## src/rtl/rfid_pkg.sv

```systemverilog
// Shared Gen2 reply definitions: CRC-16 constants, the serial CRC step and
// the read-reply state encoding.
package rfid_pkg;

  localparam logic [15:0] CRC16_POLY    = 16'h1021;
  localparam logic [15:0] CRC16_PRESET  = 16'hFFFF;
  localparam logic [15:0] CRC16_RESIDUE = 16'h1D0F;

  typedef enum logic [2:0] {
    ST_IDLE   = 3'd0,
    ST_HEADER = 3'd1,
    ST_DATA   = 3'd2,
    ST_HANDLE = 3'd3,
    ST_CRC    = 3'd4,
    ST_DONE   = 3'd5
  } reply_state_e;

  function automatic logic [15:0] crc16_step(input logic [15:0] crc, input logic b);
    logic fb;
    fb = crc[15] ^ b;
    return {crc[14:0], 1'b0} ^ (fb ? CRC16_POLY : 16'h0000);
  endfunction

endpackage

```

## src/rtl/readresp_serializer_if.sv

```systemverilog
// Command-side and FIFO-side signals of the read-reply serializer.
interface readresp_serializer_if #(
  parameter int DATA_W   = 8,
  parameter int HANDLE_W = 16
);
  logic                start;
  logic                abort;
  logic                bit_en;
  logic [7:0]          readwords;
  logic [HANDLE_W-1:0] handle;
  logic [DATA_W-1:0]   fifo_datain;
  logic                fifo_start;
  logic                fifo_nextout;
  logic                readbitout;
  logic                readbitvalid;
  logic                readbitdone;
  logic                busy;

  modport master (
    output start, abort, bit_en, readwords, handle, fifo_datain,
    input  fifo_start, fifo_nextout, readbitout, readbitvalid, readbitdone, busy
  );

  modport slave (
    input  start, abort, bit_en, readwords, handle, fifo_datain,
    output fifo_start, fifo_nextout, readbitout, readbitvalid, readbitdone, busy
  );
endinterface

```

## src/rtl/crc16_serial.sv

```systemverilog
// Bit-serial CRC-16 (poly 0x1021); synchronous clear to the preset wins over enable.
module crc16_serial
  import rfid_pkg::*;
(
  input  logic        clk,
  input  logic        clr,
  input  logic        en,
  input  logic        bit_in,
  output logic [15:0] crc_out
);

  always_ff @(posedge clk) begin
    if (clr) begin
      crc_out <= CRC16_PRESET;
    end else if (en) begin
      crc_out <= crc16_step(crc_out, bit_in);
    end
  end

endmodule

```

## src/rtl/readresp_serializer.sv

```systemverilog
// Gen2 Read reply serializer: header, N FIFO bytes, handle and optional
// complemented CRC-16, one bit per bit_en strobe.
module readresp_serializer
  import rfid_pkg::*;
#(
  parameter int DATA_W      = 8,
  parameter int HANDLE_W    = 16,
  parameter int DEFAULT_WDS = 5,
  parameter int CRC_EN      = 1
) (
  input  logic                  readbitclk,
  input  logic                  reset_n,
  readresp_serializer_if.slave  bus
);

  localparam int IDX_MAX = (DATA_W > HANDLE_W) ? ((DATA_W > 16) ? DATA_W : 16)
                                               : ((HANDLE_W > 16) ? HANDLE_W : 16);
  localparam int IDX_W   = $clog2(IDX_MAX);
  localparam int DIDX_W  = $clog2(DATA_W);
  localparam int HIDX_W  = $clog2(HANDLE_W);

  localparam logic [IDX_W-1:0] DATA_TOP   = IDX_W'(DATA_W - 1);
  localparam logic [IDX_W-1:0] HANDLE_TOP = IDX_W'(HANDLE_W - 1);
  localparam logic [IDX_W-1:0] CRC_TOP    = IDX_W'(15);
  localparam logic [IDX_W-1:0] IDX_ONE    = IDX_W'(1);
  localparam logic [8:0]       DEF_BYTES  = 9'(2 * DEFAULT_WDS);

  reply_state_e        state_q, state_d;
  logic [8:0]          bytes_left_q, bytes_left_d;
  logic [IDX_W-1:0]    idx_q, idx_d;
  logic [HANDLE_W-1:0] handle_q;
  logic                fifo_start_q, fifo_start_d;
  logic                fifo_nextout_q, fifo_nextout_d;
  logic                start_acc;
  logic                crc_clr, crc_upd;
  logic                bit_out;
  logic [15:0]         crc_q;

  // abort outranks start; start only lands when no reply is in flight
  assign start_acc = bus.start && !bus.abort &&
                     (state_q == ST_IDLE || state_q == ST_DONE);

  always_comb begin
    state_d        = state_q;
    bytes_left_d   = bytes_left_q;
    idx_d          = idx_q;
    fifo_start_d   = 1'b0;
    fifo_nextout_d = 1'b0;
    if (bus.abort) begin
      state_d      = ST_IDLE;
      bytes_left_d = '0;
      idx_d        = '0;
    end else if (start_acc) begin
      state_d      = ST_HEADER;
      fifo_start_d = 1'b1;
      bytes_left_d = (bus.readwords == 8'd0) ? DEF_BYTES : {bus.readwords, 1'b0};
      idx_d        = '0;
    end else if (bus.bit_en) begin
      case (state_q)
        ST_HEADER: begin
          state_d = ST_DATA;
          idx_d   = DATA_TOP;
        end
        ST_DATA: begin
          if (idx_q == '0) begin
            fifo_nextout_d = 1'b1;
            bytes_left_d   = bytes_left_q - 9'd1;
            if (bytes_left_q == 9'd1) begin
              state_d = ST_HANDLE;
              idx_d   = HANDLE_TOP;
            end else begin
              idx_d = DATA_TOP;
            end
          end else begin
            idx_d = idx_q - IDX_ONE;
          end
        end
        ST_HANDLE: begin
          if (idx_q == '0) begin
            if (CRC_EN != 0) begin
              state_d = ST_CRC;
              idx_d   = CRC_TOP;
            end else begin
              state_d = ST_DONE;
            end
          end else begin
            idx_d = idx_q - IDX_ONE;
          end
        end
        ST_CRC: begin
          if (idx_q == '0) begin
            state_d = ST_DONE;
          end else begin
            idx_d = idx_q - IDX_ONE;
          end
        end
        default: ;
      endcase
    end
  end

  always_ff @(posedge readbitclk) begin
    if (!reset_n) begin
      state_q        <= ST_IDLE;
      bytes_left_q   <= '0;
      idx_q          <= '0;
      fifo_start_q   <= 1'b0;
      fifo_nextout_q <= 1'b0;
    end else begin
      state_q        <= state_d;
      bytes_left_q   <= bytes_left_d;
      idx_q          <= idx_d;
      fifo_start_q   <= fifo_start_d;
      fifo_nextout_q <= fifo_nextout_d;
    end
  end

  always_ff @(posedge readbitclk) begin
    if (start_acc) begin
      handle_q <= bus.handle;
    end
  end

  always_comb begin
    bit_out = 1'b0;
    case (state_q)
      ST_DATA:   bit_out = bus.fifo_datain[idx_q[DIDX_W-1:0]];
      ST_HANDLE: bit_out = handle_q[idx_q[HIDX_W-1:0]];
      ST_CRC:    bit_out = ~crc_q[idx_q[3:0]];
      default:   bit_out = 1'b0;
    endcase
  end

  // CRC covers header, data and handle; it is frozen once its own bits go out
  assign crc_clr = !reset_n || start_acc;
  assign crc_upd = bus.bit_en && !bus.abort &&
                   (state_q == ST_HEADER || state_q == ST_DATA || state_q == ST_HANDLE);

  crc16_serial u_crc (
    .clk     (readbitclk),
    .clr     (crc_clr),
    .en      (crc_upd),
    .bit_in  (bit_out),
    .crc_out (crc_q)
  );

  assign bus.readbitout   = bit_out;
  assign bus.readbitvalid = (state_q == ST_HEADER) || (state_q == ST_DATA) ||
                            (state_q == ST_HANDLE) || (state_q == ST_CRC);
  assign bus.busy         = bus.readbitvalid;
  assign bus.readbitdone  = (state_q == ST_DONE);
  assign bus.fifo_start   = fifo_start_q;
  assign bus.fifo_nextout = fifo_nextout_q;

endmodule

```

## src/flat_wrapper.sv

```systemverilog
// flat-port wrapper written by rule: the top's interface ports become plain ports
module readresp_serializer_flat import rfid_pkg::*;
#(
  parameter int DATA_W      = 8,
  parameter int HANDLE_W    = 16,
  parameter int DEFAULT_WDS = 5,
  parameter int CRC_EN      = 1
)
  (readbitclk, reset_n, bus_start, bus_abort, bus_bit_en, bus_readwords, bus_handle, bus_fifo_datain, bus_fifo_start, bus_fifo_nextout, bus_readbitout, bus_readbitvalid, bus_readbitdone, bus_busy);
  readresp_serializer_if #(.DATA_W(DATA_W), .HANDLE_W(HANDLE_W)) bus_i ();
  input  logic readbitclk;
  input  logic reset_n;
  input wire logic [$bits(bus_i.start)-1:0] bus_start;
  input wire logic [$bits(bus_i.abort)-1:0] bus_abort;
  input wire logic [$bits(bus_i.bit_en)-1:0] bus_bit_en;
  input wire logic [$bits(bus_i.readwords)-1:0] bus_readwords;
  input wire logic [$bits(bus_i.handle)-1:0] bus_handle;
  input wire logic [$bits(bus_i.fifo_datain)-1:0] bus_fifo_datain;
  output wire logic [$bits(bus_i.fifo_start)-1:0] bus_fifo_start;
  output wire logic [$bits(bus_i.fifo_nextout)-1:0] bus_fifo_nextout;
  output wire logic [$bits(bus_i.readbitout)-1:0] bus_readbitout;
  output wire logic [$bits(bus_i.readbitvalid)-1:0] bus_readbitvalid;
  output wire logic [$bits(bus_i.readbitdone)-1:0] bus_readbitdone;
  output wire logic [$bits(bus_i.busy)-1:0] bus_busy;
  assign bus_i.start = bus_start;
  assign bus_i.abort = bus_abort;
  assign bus_i.bit_en = bus_bit_en;
  assign bus_i.readwords = bus_readwords;
  assign bus_i.handle = bus_handle;
  assign bus_i.fifo_datain = bus_fifo_datain;
  assign bus_fifo_start = bus_i.fifo_start;
  assign bus_fifo_nextout = bus_i.fifo_nextout;
  assign bus_readbitout = bus_i.readbitout;
  assign bus_readbitvalid = bus_i.readbitvalid;
  assign bus_readbitdone = bus_i.readbitdone;
  assign bus_busy = bus_i.busy;
  readresp_serializer #(.DATA_W(DATA_W), .HANDLE_W(HANDLE_W), .DEFAULT_WDS(DEFAULT_WDS), .CRC_EN(CRC_EN)) u_core (.readbitclk(readbitclk), .reset_n(reset_n), .bus(bus_i));
endmodule
```

## config.mk

```make
export PLATFORM = ihp-sg13g2
export DESIGN_NAME = readresp_serializer_flat
export DESIGN_NICKNAME = d
export VERILOG_FILES = /design/src/rtl/rfid_pkg.sv /design/src/rtl/readresp_serializer_if.sv /design/src/rtl/crc16_serial.sv /design/src/rtl/readresp_serializer.sv /design/src/flat_wrapper.sv
export SDC_FILE = /design/constraint.sdc
export NUM_CORES = 1
export LEC_CHECK = 0
export BUFFER_PORTS_ARGS = -buffer_cell sg13g2_buf_4
export CAP_MARGIN = 20
export CORE_UTILIZATION = 59
export CTS_BUF_LIST = sg13g2_buf_8
export CTS_CLUSTER_SIZE = 4
export DETAILED_ROUTE_END_ITERATION = 10
export GPL_ROUTABILITY_DRIVEN = 1
export GPL_TIMING_DRIVEN = 0
export PLACE_DENSITY = 0.9
export SETUP_SLACK_MARGIN = 0.2
export SLEW_MARGIN = 25
export SYNTH_ARGS = -nofsm -noshare
export SYNTH_HDL_FRONTEND = slang
export SYNTH_HIERARCHICAL = 1
export SYNTH_SLANG_ARGS = --single-unit
```

## constraint.sdc

```tcl
create_clock -name readbitclk -period 2.22 [get_ports readbitclk]
set_clock_uncertainty 0.2 [all_clocks]
set_input_delay 0.111 -clock readbitclk [delete_from_list [all_inputs] [get_ports readbitclk]]
set_output_delay 0.111 -clock readbitclk [all_outputs]
set_load 0.02 [all_outputs]
```

# Word-level counts from Yosys, hierarchy flattened
# Cells that the tools add are included.
[word_totals]
regBits = 50
in_bits = 37
output_inout_bits = 6
elab_cells = 86
[op_classes]
add_sub_neg = 2
magnitude_cmp = 2
eq_ne = 15
muxes = 27
bitwise = 6
reduce_logical = 26
[ops]
columns = ["op", "n"]
rows = [
  ["9-bit 2-to-1 mux", 5],
  ["4-bit 2-to-1 mux", 4],
  ["4-bit one-hot mux with 4 select lines", 1],
  ["16-bit by 13-bit XOR with 16-bit output", 1],
  ["13-bit 2-to-1 mux", 1],
  ["3-bit 2-to-1 mux", 4],
  ["3-bit by 1-bit inequality test with 1-bit output (second input constant)", 4],
  ["3-bit one-hot mux with 4 select lines", 1],
  ["6-bit AND reduction", 2],
  ["9-bit by 1-bit equality test with 1-bit output (second input constant)", 1],
  ["9-bit by 1-bit subtractor with 9-bit output (second input constant)", 1],
  ["1-bit binary-select mux with 4-bit select", 2],
  ["8-bit logical NOT", 1],
  ["2-bit by 1-bit inequality test with 1-bit output (second input constant)", 4],
  ["1-bit 2-to-1 mux", 7],
  ["3-bit by 2-bit equality test with 1-bit output (second input constant)", 2],
  ["3-bit equality test (second input constant)", 2],
  ["3-bit AND reduction", 2],
  ["2-bit nonzero test", 3],
  ["1-bit logical OR", 5],
  ["4-bit by 5-bit less-than comparator with 1-bit output (second input constant)", 1],
  ["5-bit nonzero test", 1],
  ["5-bit OR reduction", 1],
  ["1-bit logical AND", 4],
  ["14 further kinds", 18],
]

# Longest topological paths before layout
# Gate-level depths: netlist (run 1).
[depth]
word_depth = 7
depth_mapped = 11
mapped_depth_nobuf = 9

# Cells and area by module
# Netlist (run 1), hierarchy kept.
[by_module_without_submodules]
columns = ["mod", "n_inst", "cells_each", "area_each_um2", "seq_area_each_um2"]
rows = [
  ["readresp_serializer", 1, 225, 3835.6, 1665.6],
  ["crc16_serial", 1, 57, 1364.4, 783.8],
]

# Worst setup path before layout (run 1)
# Ideal clock, no wire load.
[synth_path]
path_type = "register to register"
startpoint = "reg u_core.idx_q[2]"
endpoint = "reg u_core.u_crc.crc_out[12]"
setup_ps = 128
t_arrival_ps = 1530
required_time_ps = 1892
slack_ps = 362
path_stages_with_launch = 10
path_buffers = 2
synth_period_minus_slack_ps = 1858
path_cell_list = "dfrbpq_1 > buf_4 > buf_1 > mux4_1 > mux2_1 > a221oi_1 > nand2_1 > xnor2_1 > xor2_1 > o21ai_1"
[synth_between]
elab_chain_len = 7
elab_cells_between_ends = 11
cone_classes = "mux (8); bitwise (3)"
[synth_lines]
columns = ["element", "line", "rtl"]
rows = [
  ["start: declaration", "readresp_serializer.sv:30", "logic [IDX_W-1:0] idx_q, idx_d;"],
  ["start signal: assignment", "readresp_serializer.sv:112", "idx_q <= idx_d;"],
  ["1-bit binary-select mux with 4-bit select", "readresp_serializer.sv:129", "ST_CRC: bit_out = ~crc_q[idx_q[3:0]];"],
  ["1-bit 2-to-1 mux (implied by the code)", "readresp_serializer.sv:129", ""],
  ["1-bit NOT", "readresp_serializer.sv:129", ""],
  ["1-bit one-hot mux with 3 select lines (*)", "readresp_serializer.sv:126", "case (state_q)"],
  ["named net bus_readbitout", "flat_wrapper.sv:21", "output wire logic [$bits(bus_i.readbitout)-1:0] bus_readbitout;"],
  ["1-bit XOR (*)", "rfid_pkg.sv:20", "fb = crc[15] ^ b;"],
  ["13-bit 2-to-1 mux (*)", "rfid_pkg.sv:21", "return {crc[14:0], 1'b0} ^ (fb ? CRC16_POLY : 16'h0000);"],
  ["16-bit by 13-bit XOR with 16-bit output (*)", "rfid_pkg.sv:21", ""],
  ["end signal: assignment", "crc16_serial.sv:16", "crc_out <= crc16_step(crc_out, bit_in);"],
  ["end: declaration", "crc16_serial.sv:9", "output logic [15:0] crc_out"],
]
# Mark *: on every way through the listed nets, which the timed path passes. The rest lies on a longest branch. The select of a mux whose other input is x is not followed.
# A chain may end at the register's enable or synchronous reset.

# Worst setup path in the final report (run 1)
[layout_path]
startpoint = "reg u_core.state_q[1]"
endpoint = "reg u_core.bytes_left_q[2]"
[layout_between]
elab_chain_len = 5
elab_cells_between_ends = 10
cone_classes = "eq/ne (2); mux (1); reduce/logical (7)"
[layout_lines]
columns = ["element", "line", "rtl"]
rows = [
  ["start: declaration", "readresp_serializer.sv:28", "reply_state_e state_q, state_d;"],
  ["start signal: assignment", "readresp_serializer.sv:110", "state_q <= state_d;"],
  ["3-bit equality test or 3-bit logical NOT (tied branches)", "readresp_serializer.sv:41", "(state_q == ST_IDLE || state_q == ST_DONE);"],
  ["1-bit logical OR", "readresp_serializer.sv:41", ""],
  ["1-bit logical AND", "readresp_serializer.sv:40", "assign start_acc = bus.start && !bus.abort &&"],
  ["2-bit nonzero test (no line)", "--", ""],
  ["3-bit AND reduction (no line)", "--", ""],
  ["end signal: assignment", "readresp_serializer.sv:111", "bytes_left_q <= bytes_left_d;"],
  ["end: declaration", "readresp_serializer.sv:29", "logic [8:0] bytes_left_q, bytes_left_d;"],
]
# Several ways; a longest one is shown, not always the timed one.

==> key figures, run 1 <==
Status
  • Outcome: finished, final reports clean

Worst setup path
  • Crit path cell chain: buf_8 -> buf_1 -> nand2b_2 -> or4_1 -> buf_1 -> nor2_1 -> nand2b_2 -> and3_1 -> nor3_1 -> dlygate4sd3_1
  • R2R cell count: 10
  • Reg-to-reg slack, setup: 0.21 ns
  • CP startpoint kind: flop
  • Reg2Reg Launch Point: u_core/state_q[1]
  • Crit path max fanout: 8
  • Critical Path RT: 2.08 ns
  • CP max stage cell: dlygate4sd3_1
  • Reg-to-Reg End: u_core/bytes_left_q[2]
  • CP endpoint kind: flop
  • Critical path class: flop to flop
  • CP max stage delay: 0.39 ns
  • Worst EP arrival: 1.87 ns

Synth
  • Avg Inst Size Synth: 18.4 µm²
  • Most frequent cell after synthesis: dfrbpq_1
  • Synth area leaders: dfrbpq_1 47%, mux2_1 10%, mux4_1 3.7%
  • Top cell type's share of synthesized area: 0.471
  • Flops & latches, synth: 50
  • Cell area after synthesis: 0.00520 mm²
  • Main synth FF type: dfrbpq_1
  • Top cells by count, synth: 50 x dfrbpq_1, 30 x mux2_1, 20 x a21oi_1, 18 x nor2_1, 18 x o21ai_1
  • Yosys synthesis warning count: 5
  • Synth Instances: 282
  • Synth unique cells: 37
  • Register area share after synthesis: 0.471
  • Largest area contributor in the netlist: dfrbpq_1

Timing
  • Crit share post-route: 0.904
  • FMAX: 498 MHz
  • Final WS setup: 0.212 ns
  • Worst slew pin tran: 0.290 ns
  • Minimum clock period: 2.01 ns
  • Count of final hold-check violations: 0
  • Pins over their fanout limit: 0
  • Rel. slew slack: 0.884
  • RSZ-0062 raised after global routing: yes
  • Setup TNS Final: 0 ns
  • Final setup vio count: 0
  • Max-slew violation count: 0

Finish
  • Post-route design area: 0.00705 mm²
  • Fill count: 281
  • Ratio of cells with drive above 1 in the final layout: 0.195
  • Area growth from synthesis to layout: 35.7%
  • Layout Nets: 468
  • Utilization after layout: 0.831
  • ANT cells: 0

Die
  • Top Ports: 43
  • Tap cells: 0
  • Overall die width: 129 µm
  • Row cnt: 24
  • DIE HEIGHT: 129 µm
  • Die area: 0.0166 mm²
  • Initial Util: 0.612
  • Core area: 0.00849 mm²

Hold path
  • Hold Path Sink: u_core/bytes_left_q[5]
  • WHS Path Cells: 3
  • Hold Path Class: input port to flop
  • Min-delay src: bus_abort

Clock tree
  • Max Buffers Root-to-Sink: 2
  • Clk pin slew, worst setup/hold paths: 0.04 ns
  • CTS tree: built
  • Clock tree sinks: 50
  • Clk Latency, worst-skew pair: 0.18 ns
  • CTS Buf Count: 9
  • Clock root cell: buf_8
  • CTS H-Tree Depth: 3

Global route
  • Maximum number of pins on one net before global-route repair: 9
  • Vias in the first global route: 2661
  • GR Overflow Total: 0
  • GRT Util Overall: 0.0973
  • Antenna violations before repair: 0
  • First-pass GRT wire length: 17800 µm

Drt
  • Total Wirelength: 12600 µm
  • # DRC: 0
  • ANT nets after route: 0
  • Pre-antenna DRT Iters: 4
  • Via count: 2820
  • Drt wl/cell: 28.9 µm
  • DR vias/cell: 6.48
  • Initial DRC Count: 308

Placed design
  • Pre-CTS setup slack: 0.0530 ns
  • Placed Area: 0.00626 mm²
  • Count of buffers from port buffering: 42
  • Hpwl dp: 7870 µm
  • Placer Congestion: 0.447

Flow run
  • Max Cap Viol: 0

Pwr
  • Combinational Power Share: 0.109
  • P_leak: 157 nW
  • P_sw: 0.359 mW
  • Seq pwr share: 0.621
  • Peak VDD IR: 3390 µV
  • Total internal power: 1.68 mW
  • Clock share of power: 0.269
  • PD cells: 289 mW/mm²
  • Sw Share: 0.176
power by group through the flow:
stage / logic (mW) / clock network [mW] / registers, mW
after floorplan: 0.108 / 0 / 1.27
after global placement: 0.166 / 0 / 1.27
after detailed placement: 0.174 / 0 / 1.28
after CTS: 0.207 / 0.540 / 1.26
after global routing: 0.237 / 0.590 / 1.27
final: 0.223 / 0.549 / 1.27
stage by stage:
step | instances | hold WS, ns | power [mW]
2_1_floorplan | 330 | 0.0229 | 1.38
3_3_place_gp | 372 | 0.0938 | 1.44
3_5_place_dp | 386 | 0.106 | 1.45
4_1_cts | 429 | 0.0333 | 2.01
5_1_grt | 435 | 0.0299 | 2.10
6_report | 435 | 0.0397 | 2.04
worst max path at each step:
stage / from / end / slack, ns / depth (start not counted)
5_1_grt: u_core/idx_q[2] / u_core/u_crc/crc_out[5] / 0.13 / 11
3_3_place_gp: u_core/idx_q[2] / u_core/u_crc/crc_out[5] / 0.19 / 9
4_1_cts: u_core/idx_q[2] / u_core/u_crc/crc_out[5] / 0.20 / 10
3_5_place_dp: u_core/idx_q[2] / u_core/u_crc/crc_out[0] / 0.05 / 10
2_1_floorplan: u_core/idx_q[2] / u_core/u_crc/crc_out[12] / 0.36 / 9
6_report: u_core/state_q[1] / u_core/bytes_left_q[2] / 0.21 / 10
timing repair:
| action | in CTS | in global routing |
|---|---|---|
| gates resized for setup | 3 | 11 |
| setup buffers | 1 | 6 |
| hold buffers | 27 | 0 |
| pin swaps | 2 | 2 |
| cloned | 0 | 0 |
| hold endpoints to repair | 25 | 0 |
| setup endpoints to repair | 12 | 14 |
worst max-delay path, delay by kind of cell, from the launching register on:
| family | cells | cell delay, ns |
|---|---|---|
| buffers and inverters | 4 | 0.77 |
| AND/OR/NAND/NOR | 6 | 0.74 |
| flip-flops | 1 | 0.19 |
per-layer routing:
layer	routed length, µm	global-route usage	vias to the layer above	share of wire
Metal5	52	0	-	0.0041
Metal4	1500	0.00833	8	0.12
Metal3	4600	0.134	231	0.36
Metal1	-	-	1290	-
Metal2	6450	0.264	1291	0.51
registers in the layout, indices dropped and copies added, names as in the netlist:
signal                   count
u_core/bus.fifo_nextout      1
u_core/bus.fifo_start        1
u_core/bytes_left_q          9
u_core/handle_q             16
u_core/idx_q                 4
u_core/state_q               3
u_core/u_crc/crc_out        16
logic make-up (layout without fill, tap and decap cells):
family	Yosys count	in the layout	share of synthesized area
other	2	50	0.00279
multiplexers	41	41	0.164
XOR/XNOR	6	6	0.0167
AO/OA/AOI/OAI	44	44	0.0816
flip-flops	50	50	0.471
AND/OR/NAND/NOR	113	113	0.207
buffers and inverters	26	131	0.0569
cell usage in the layout (no fill, tap or decap), types with 7 or more instances in the layout:
cell type	netlist	layout
inv_1	8	14
buf_1	10	23
nor2_1	18	18
a21oi_1	20	20
buf_2	3	9
nand2_1	15	13
mux2_1	30	30
nand2b_1	9	8
nor3_1	11	11
nand3_1	7	7
buf_8	2	12
buf_4	1	44
dlygate4sd3_1	0	27
and2_1	8	8
or2_1	16	16
tiehi	2	50
dfrbpq_1	50	50
o21ai_1	18	18
area by class of cell:
type | instances | area [µm²] | share of cell area
buffer | 18 | 254 | 0.0360
clock buffer | 9 | 212 | 0.0301
clock inverter | 6 | 32.7 | 0.00463
inverter | 8 | 43.5 | 0.00617
multi-input combinational | 204 | 2460 | 0.349
sequential | 50 | 2450 | 0.347
tie | 50 | 363 | 0.0514
timing repair buffer | 90 | 1240 | 0.175
No activity file was read; power rests on OpenSTA's default activity.
==> inputs of run 2 (changes only) <==
--- a/config.mk
+++ b/config.mk
@@ -7,6 +7,7 @@
 export LEC_CHECK = 0
 export BUFFER_PORTS_ARGS = -buffer_cell sg13g2_buf_4
 export CAP_MARGIN = 20
+export CORE_MARGIN = 30
 export CORE_UTILIZATION = 59
 export CTS_BUF_LIST = sg13g2_buf_8
 export CTS_CLUSTER_SIZE = 4
==> key figures, run 2 (synthesis results as in run 1) <==
Status
  • Outcome: finished, final reports clean

Worst setup path
  • CP endpoint kind: flop
  • CP bufs+invs: 1
  • Reg2Reg Launch Point: u_core/idx_q[0]
  • Reg-to-reg slack, setup: 0.22 ns
  • CP delay by family, top: simple AND/OR/NAND/NOR gates
  • R2R cell count: 7
  • Critical path class: flop to flop
  • Critical Path RT: 2.07 ns
  • Worst EP arrival: 1.86 ns
  • Crit path max fanout: 7
  • CP max stage delay: 0.38 ns
  • Reg-to-Reg End: u_core/bytes_left_q[5]
  • Most used cell, CP: nor3_1
  • Crit path cell chain: nor4_2 -> nand2_2 -> nor3_2 -> nor2b_1 -> nor3_1 -> nor3_1 -> dlygate4sd3_1
  • CP max stage cell: dlygate4sd3_1
  • CP startpoint kind: flop

Drt
  • DR vias/cell: 6.21
  • Drt wl/cell: 28.0 µm
  • # DRC: 0
  • Pre-antenna DRT Iters: 4
  • WL Metal4: 973 µm
  • Metal3 wire length: 4380 µm
  • Total Wirelength: 12000 µm
  • Via count: 2670
  • Metal2 wire length: 6680 µm
  • Initial DRC Count: 238
  • ANT nets after route: 0

Finish
  • Fill count: 287
  • Utilization after layout: 0.827
  • Most frequent cells in the layout: 50 x dfrbpq_1, 50 x tiehi, 44 x buf_4
  • Largest registers: u_core/handle_q (16), u_core/u_crc/crc_out (16), u_core/bytes_left_q (9)
  • Area growth from synthesis to layout: 35.1%
  • Multi-input logic area: 0.00247 mm²
  • Sequential Area: 0.00245 mm²
  • ANT cells: 0
  • Layout Nets: 463
  • Ratio of cells with drive above 1 in the final layout: 0.202
  • Non-filler cells, final: 430
  • Post-route design area: 0.00703 mm²

Clock tree
  • CTS tree: built
  • Max Buffers Root-to-Sink: 2
  • CTS H-Tree Depth: 3
  • CTS Buf Count: 9
  • Clock root cell: buf_8
  • Clk pin slew, worst setup/hold paths: 0.03 ns
  • Clock tree sinks: 50
  • Clk Latency, worst-skew pair: 0.17 ns

Global route
  • First-pass GRT wire length: 18100 µm
  • GR Overflow Total: 0
  • GRT Util Overall: 0.0678
  • Maximum number of pins on one net before global-route repair: 9
  • Antenna violations before repair: 0
  • Vias in the first global route: 2611

Timing
  • Rel. slew slack: 0.856
  • Count of final hold-check violations: 0
  • Minimum clock period: 2.00 ns
  • RSZ-0062 raised after global routing: yes
  • Crit share post-route: 0.903
  • Final setup vio count: 0
  • Final WS setup: 0.215 ns
  • Worst slew pin tran: 0.360 ns
  • Setup TNS Final: 0 ns
  • FMAX: 499 MHz
  • Pins over their fanout limit: 0
  • Max-slew violation count: 0
  • Worst hold margin: 0.0507 ns

Die
  • Die area: 0.0237 mm²
  • Row cnt: 24
  • Core area: 0.00849 mm²
  • Top Ports: 43
  • Initial Util: 0.612
  • Overall die width: 154 µm
  • DIE HEIGHT: 154 µm
  • Tap cells: 0

Hold path
  • WHS Path Cells: 3
  • Hold Path Sink: u_core/bytes_left_q[2]
  • Hold Path Class: input port to flop
  • Min-delay src: bus_abort

Placed design
  • Placed Area: 0.00626 mm²
  • Hpwl dp: 8450 µm
  • Placed cells: 386
  • Count of buffers from port buffering: 42
  • Placer Congestion: 0.491
  • Pre-CTS setup slack: 0.0496 ns

Pwr
  • P_leak: 158 nW
  • Power, Total: 2.02 mW
  • PD cells: 287 mW/mm²
  • Peak VDD IR: 3880 µV

Flow run
  • Max Cap Viol: 0
[run 2: timing repair]
item,4_1_cts,5_1_grt
hold endpoints to repair,28,0
gates resized for setup,4,13
hold buffers,27,0
pin swaps,1,7
setup buffers,1,1
endpoints found under the setup margin,13,28
[run 2: tightest hold or removal path: cells and delay by family]
family,cells,cell delay [ns]
buffers and inverters,1,0.08
and+or+nand+nor,2,0.20
[run 2: worst max-delay path by stage]
stage | end | slack [ns] | cells past startpoint | from
finish | u_core/bytes_left_q[5] | 0.22 | 7 | u_core/idx_q[0]
CTS | u_core/u_crc/crc_out[5] | 0.19 | 10 | u_core/idx_q[2]
global placement | u_core/u_crc/crc_out[5] | 0.19 | 9 | u_core/idx_q[2]
global route | u_core/bytes_left_q[5] | 0.11 | 10 | u_core/state_q[1]
detailed placement | u_core/u_crc/crc_out[5] | 0.05 | 10 | u_core/idx_q[2]
floorplan | u_core/u_crc/crc_out[12] | 0.36 | 9 | u_core/idx_q[2]
[run 2: area by class of cell]
class                   count  share of cell area
multi-input cells         204               0.351
flip-flops and latches     50               0.349
repair buffers             85               0.171
tie cells                  50              0.0517
plain buffers              18              0.0364
clock buffers               9              0.0302
inverters                   8             0.00620
clock inverters             6             0.00465
[run 2: where the power goes]
part / switching [mW] / total (mW) / internal, mW
clock network: 0.229 / 0.535 / 0.307
registers: 0.0215 / 1.27 / 1.24
logic: 0.0898 / 0.218 / 0.128
total: 0.340 / 2.02 / 1.68
[run 2: layer usage]
| metal | GRT usage | part of all wire | vias to the layer above |
|---|---|---|---|
| Metal2 | 0.190 | 0.55 | 1237 |
| Metal5 | 0 | 0 | - |
| Metal1 | - | - | 1283 |
| Metal3 | 0.0878 | 0.36 | 150 |
| Metal4 | 0.00591 | 0.081 | 0 |
==> inputs of run 3 (changes only) <==
--- a/config.mk
+++ b/config.mk
@@ -7,6 +7,7 @@
 export LEC_CHECK = 0
 export BUFFER_PORTS_ARGS = -buffer_cell sg13g2_buf_4
 export CAP_MARGIN = 20
+export CORE_ASPECT_RATIO = 0.7
 export CORE_MARGIN = 30
 export CORE_UTILIZATION = 59
 export CTS_BUF_LIST = sg13g2_buf_8
==> key figures, run 3 (synthesis results as in run 1) <==
Pwr
  • PD cells: 288 mW/mm²
  • P_leak: 152 nW
  • Power, Total: 2.04 mW
  • Peak VDD IR: 2380 µV

Timing
  • Minimum clock period: 2.02 ns
  • Worst slew pin tran: 0.275 ns
  • RSZ-0062 raised after global routing: yes
  • Final WS setup: 0.197 ns
  • Setup TNS Final: 0 ns
  • FMAX: 494 MHz
  • Pins over their fanout limit: 0
  • Crit share post-route: 0.911
  • Rel. slew slack: 0.890
  • Max-slew violation count: 0
  • Final setup vio count: 0
  • Count of final hold-check violations: 0
  • Worst hold margin: 0.0459 ns

Drt
  • # DRC: 0
  • Via count: 2757
  • Total Wirelength: 13200 µm
  • DR vias/cell: 6.29
  • Initial DRC Count: 170
  • ANT nets after route: 0
  • Drt wl/cell: 30.1 µm
  • Pre-antenna DRT Iters: 4

Finish
  • Layout Nets: 471
  • Ratio of cells with drive above 1 in the final layout: 0.192
  • Fill count: 281
  • ANT cells: 0
  • Area growth from synthesis to layout: 36.3%
  • Most frequent cells in the layout: 50 x dfrbpq_1, 50 x tiehi, 44 x buf_4
  • Largest registers: u_core/handle_q (16), u_core/u_crc/crc_out (16), u_core/bytes_left_q (9)

Global route
  • GRT Util Overall: 0.0693
  • Vias in the first global route: 2754
  • GR Overflow Total: 0
  • First-pass GRT wire length: 18700 µm
  • Antenna violations before repair: 0
  • Maximum number of pins on one net before global-route repair: 9

Die
  • DIE HEIGHT: 139 µm
  • Die area: 0.0239 mm²
  • Row cnt: 20
  • Overall die width: 172 µm
  • Initial Util: 0.615
  • Core area: 0.00846 mm²
  • Tap cells: 0
  • Top Ports: 43

Clock tree
  • Clk Latency, worst-skew pair: 0.18 ns
  • Clock root cell: buf_8
  • CTS tree: built
  • Max Buffers Root-to-Sink: 2
  • Clk pin slew, worst setup/hold paths: 0.03 ns
  • CTS H-Tree Depth: 3
  • CTS Buf Count: 9
  • Clock tree sinks: 50

Status
  • Outcome: finished, final reports clean

Worst setup path
  • CP endpoint kind: flop
  • Worst EP arrival: 1.88 ns
  • CP max stage delay: 0.40 ns
  • CP bufs+invs: 4
  • CP max stage cell: dlygate4sd3_1
  • Crit path max fanout: 8
  • Critical Path RT: 2.08 ns
  • CP delay by family, top: buffers and inverters
  • Critical path class: flop to flop
  • Crit path cell chain: buf_8 -> buf_1 -> nand2b_2 -> or4_1 -> buf_1 -> nor4_2 -> nor3_1 -> nor3_1 -> dlygate4sd3_1
  • CP startpoint kind: flop

Hold path
  • Hold Path Class: input port to flop

Placed design
  • Pre-CTS setup slack: 0.0819 ns
  • Count of buffers from port buffering: 42
  • Hpwl dp: 8300 µm
  • Placer Congestion: 0.567

Flow run
  • Max Cap Viol: 0
[run 3: metal layers]
layer / track usage / wire length, µm / vias to the layer above
Metal4: 0.00370 / 1020 / 2
Metal3: 0.117 / 5850 / 184
Metal1: - / - / 1291
Metal5: 0.000602 / 18 / -
Metal2: 0.160 / 6280 / 1280
[run 3: area by class of cell]
type / instances / area, µm² / share of cell area
Clock inverter: 6 / 32.7 / 0.00461
Clock buffer: 9 / 212 / 0.0300
Buffer: 18 / 254 / 0.0359
Sequential cell: 50 / 2450 / 0.346
Timing Repair Buffer: 93 / 1260 / 0.178
Multi-Input combinational cell: 204 / 2470 / 0.348
Tie cell: 50 / 363 / 0.0512
Inverter: 8 / 43.5 / 0.00615
[run 3: tightest hold or removal path: cells and delay by family]
kind            cells  cell delay (ns)
buf+inv             2             0.15
simple gates        1             0.05
compound gates      1             0.07
[run 3: metrics by stage]
stage	cell area, µm²	cells	util
CTS	6940	427	0.821
detailed placement	6260	386	0.740
global route	7090	438	0.838
floorplan	5550	330	-
global placement	6160	372	0.728
finish	7090	438	0.838
[run 3: worst paths after layout]
kind                             to  slack (ns)  cells past startpoint               start
max          u_core/bytes_left_q[5]        0.20                      9   u_core/state_q[1]
min                 u_core/idx_q[0]        0.05                      4          bus_bit_en
max reg2reg  u_core/bytes_left_q[5]        0.20                      9   u_core/state_q[1]
min reg2reg      u_core/handle_q[6]        0.13                      1  u_core/handle_q[6]
[run 3: repair_timing]
item                                    4_1_cts  5_1_grt
hold buffers                                 26        2
setup buffers                                 0        9
resized for setup                             4        9
endpoints found under the setup margin       12       12
endpoints found under the hold margin        26        2
pin swaps                                     1        5
[run 3: report_power, final]
group | switching [mW] | internal (mW) | total, mW
Combinational | 0.0963 | 0.131 | 0.227
Clock | 0.238 | 0.307 | 0.545
Sequential | 0.0269 | 1.24 | 1.27
Total | 0.361 | 1.68 | 2.04
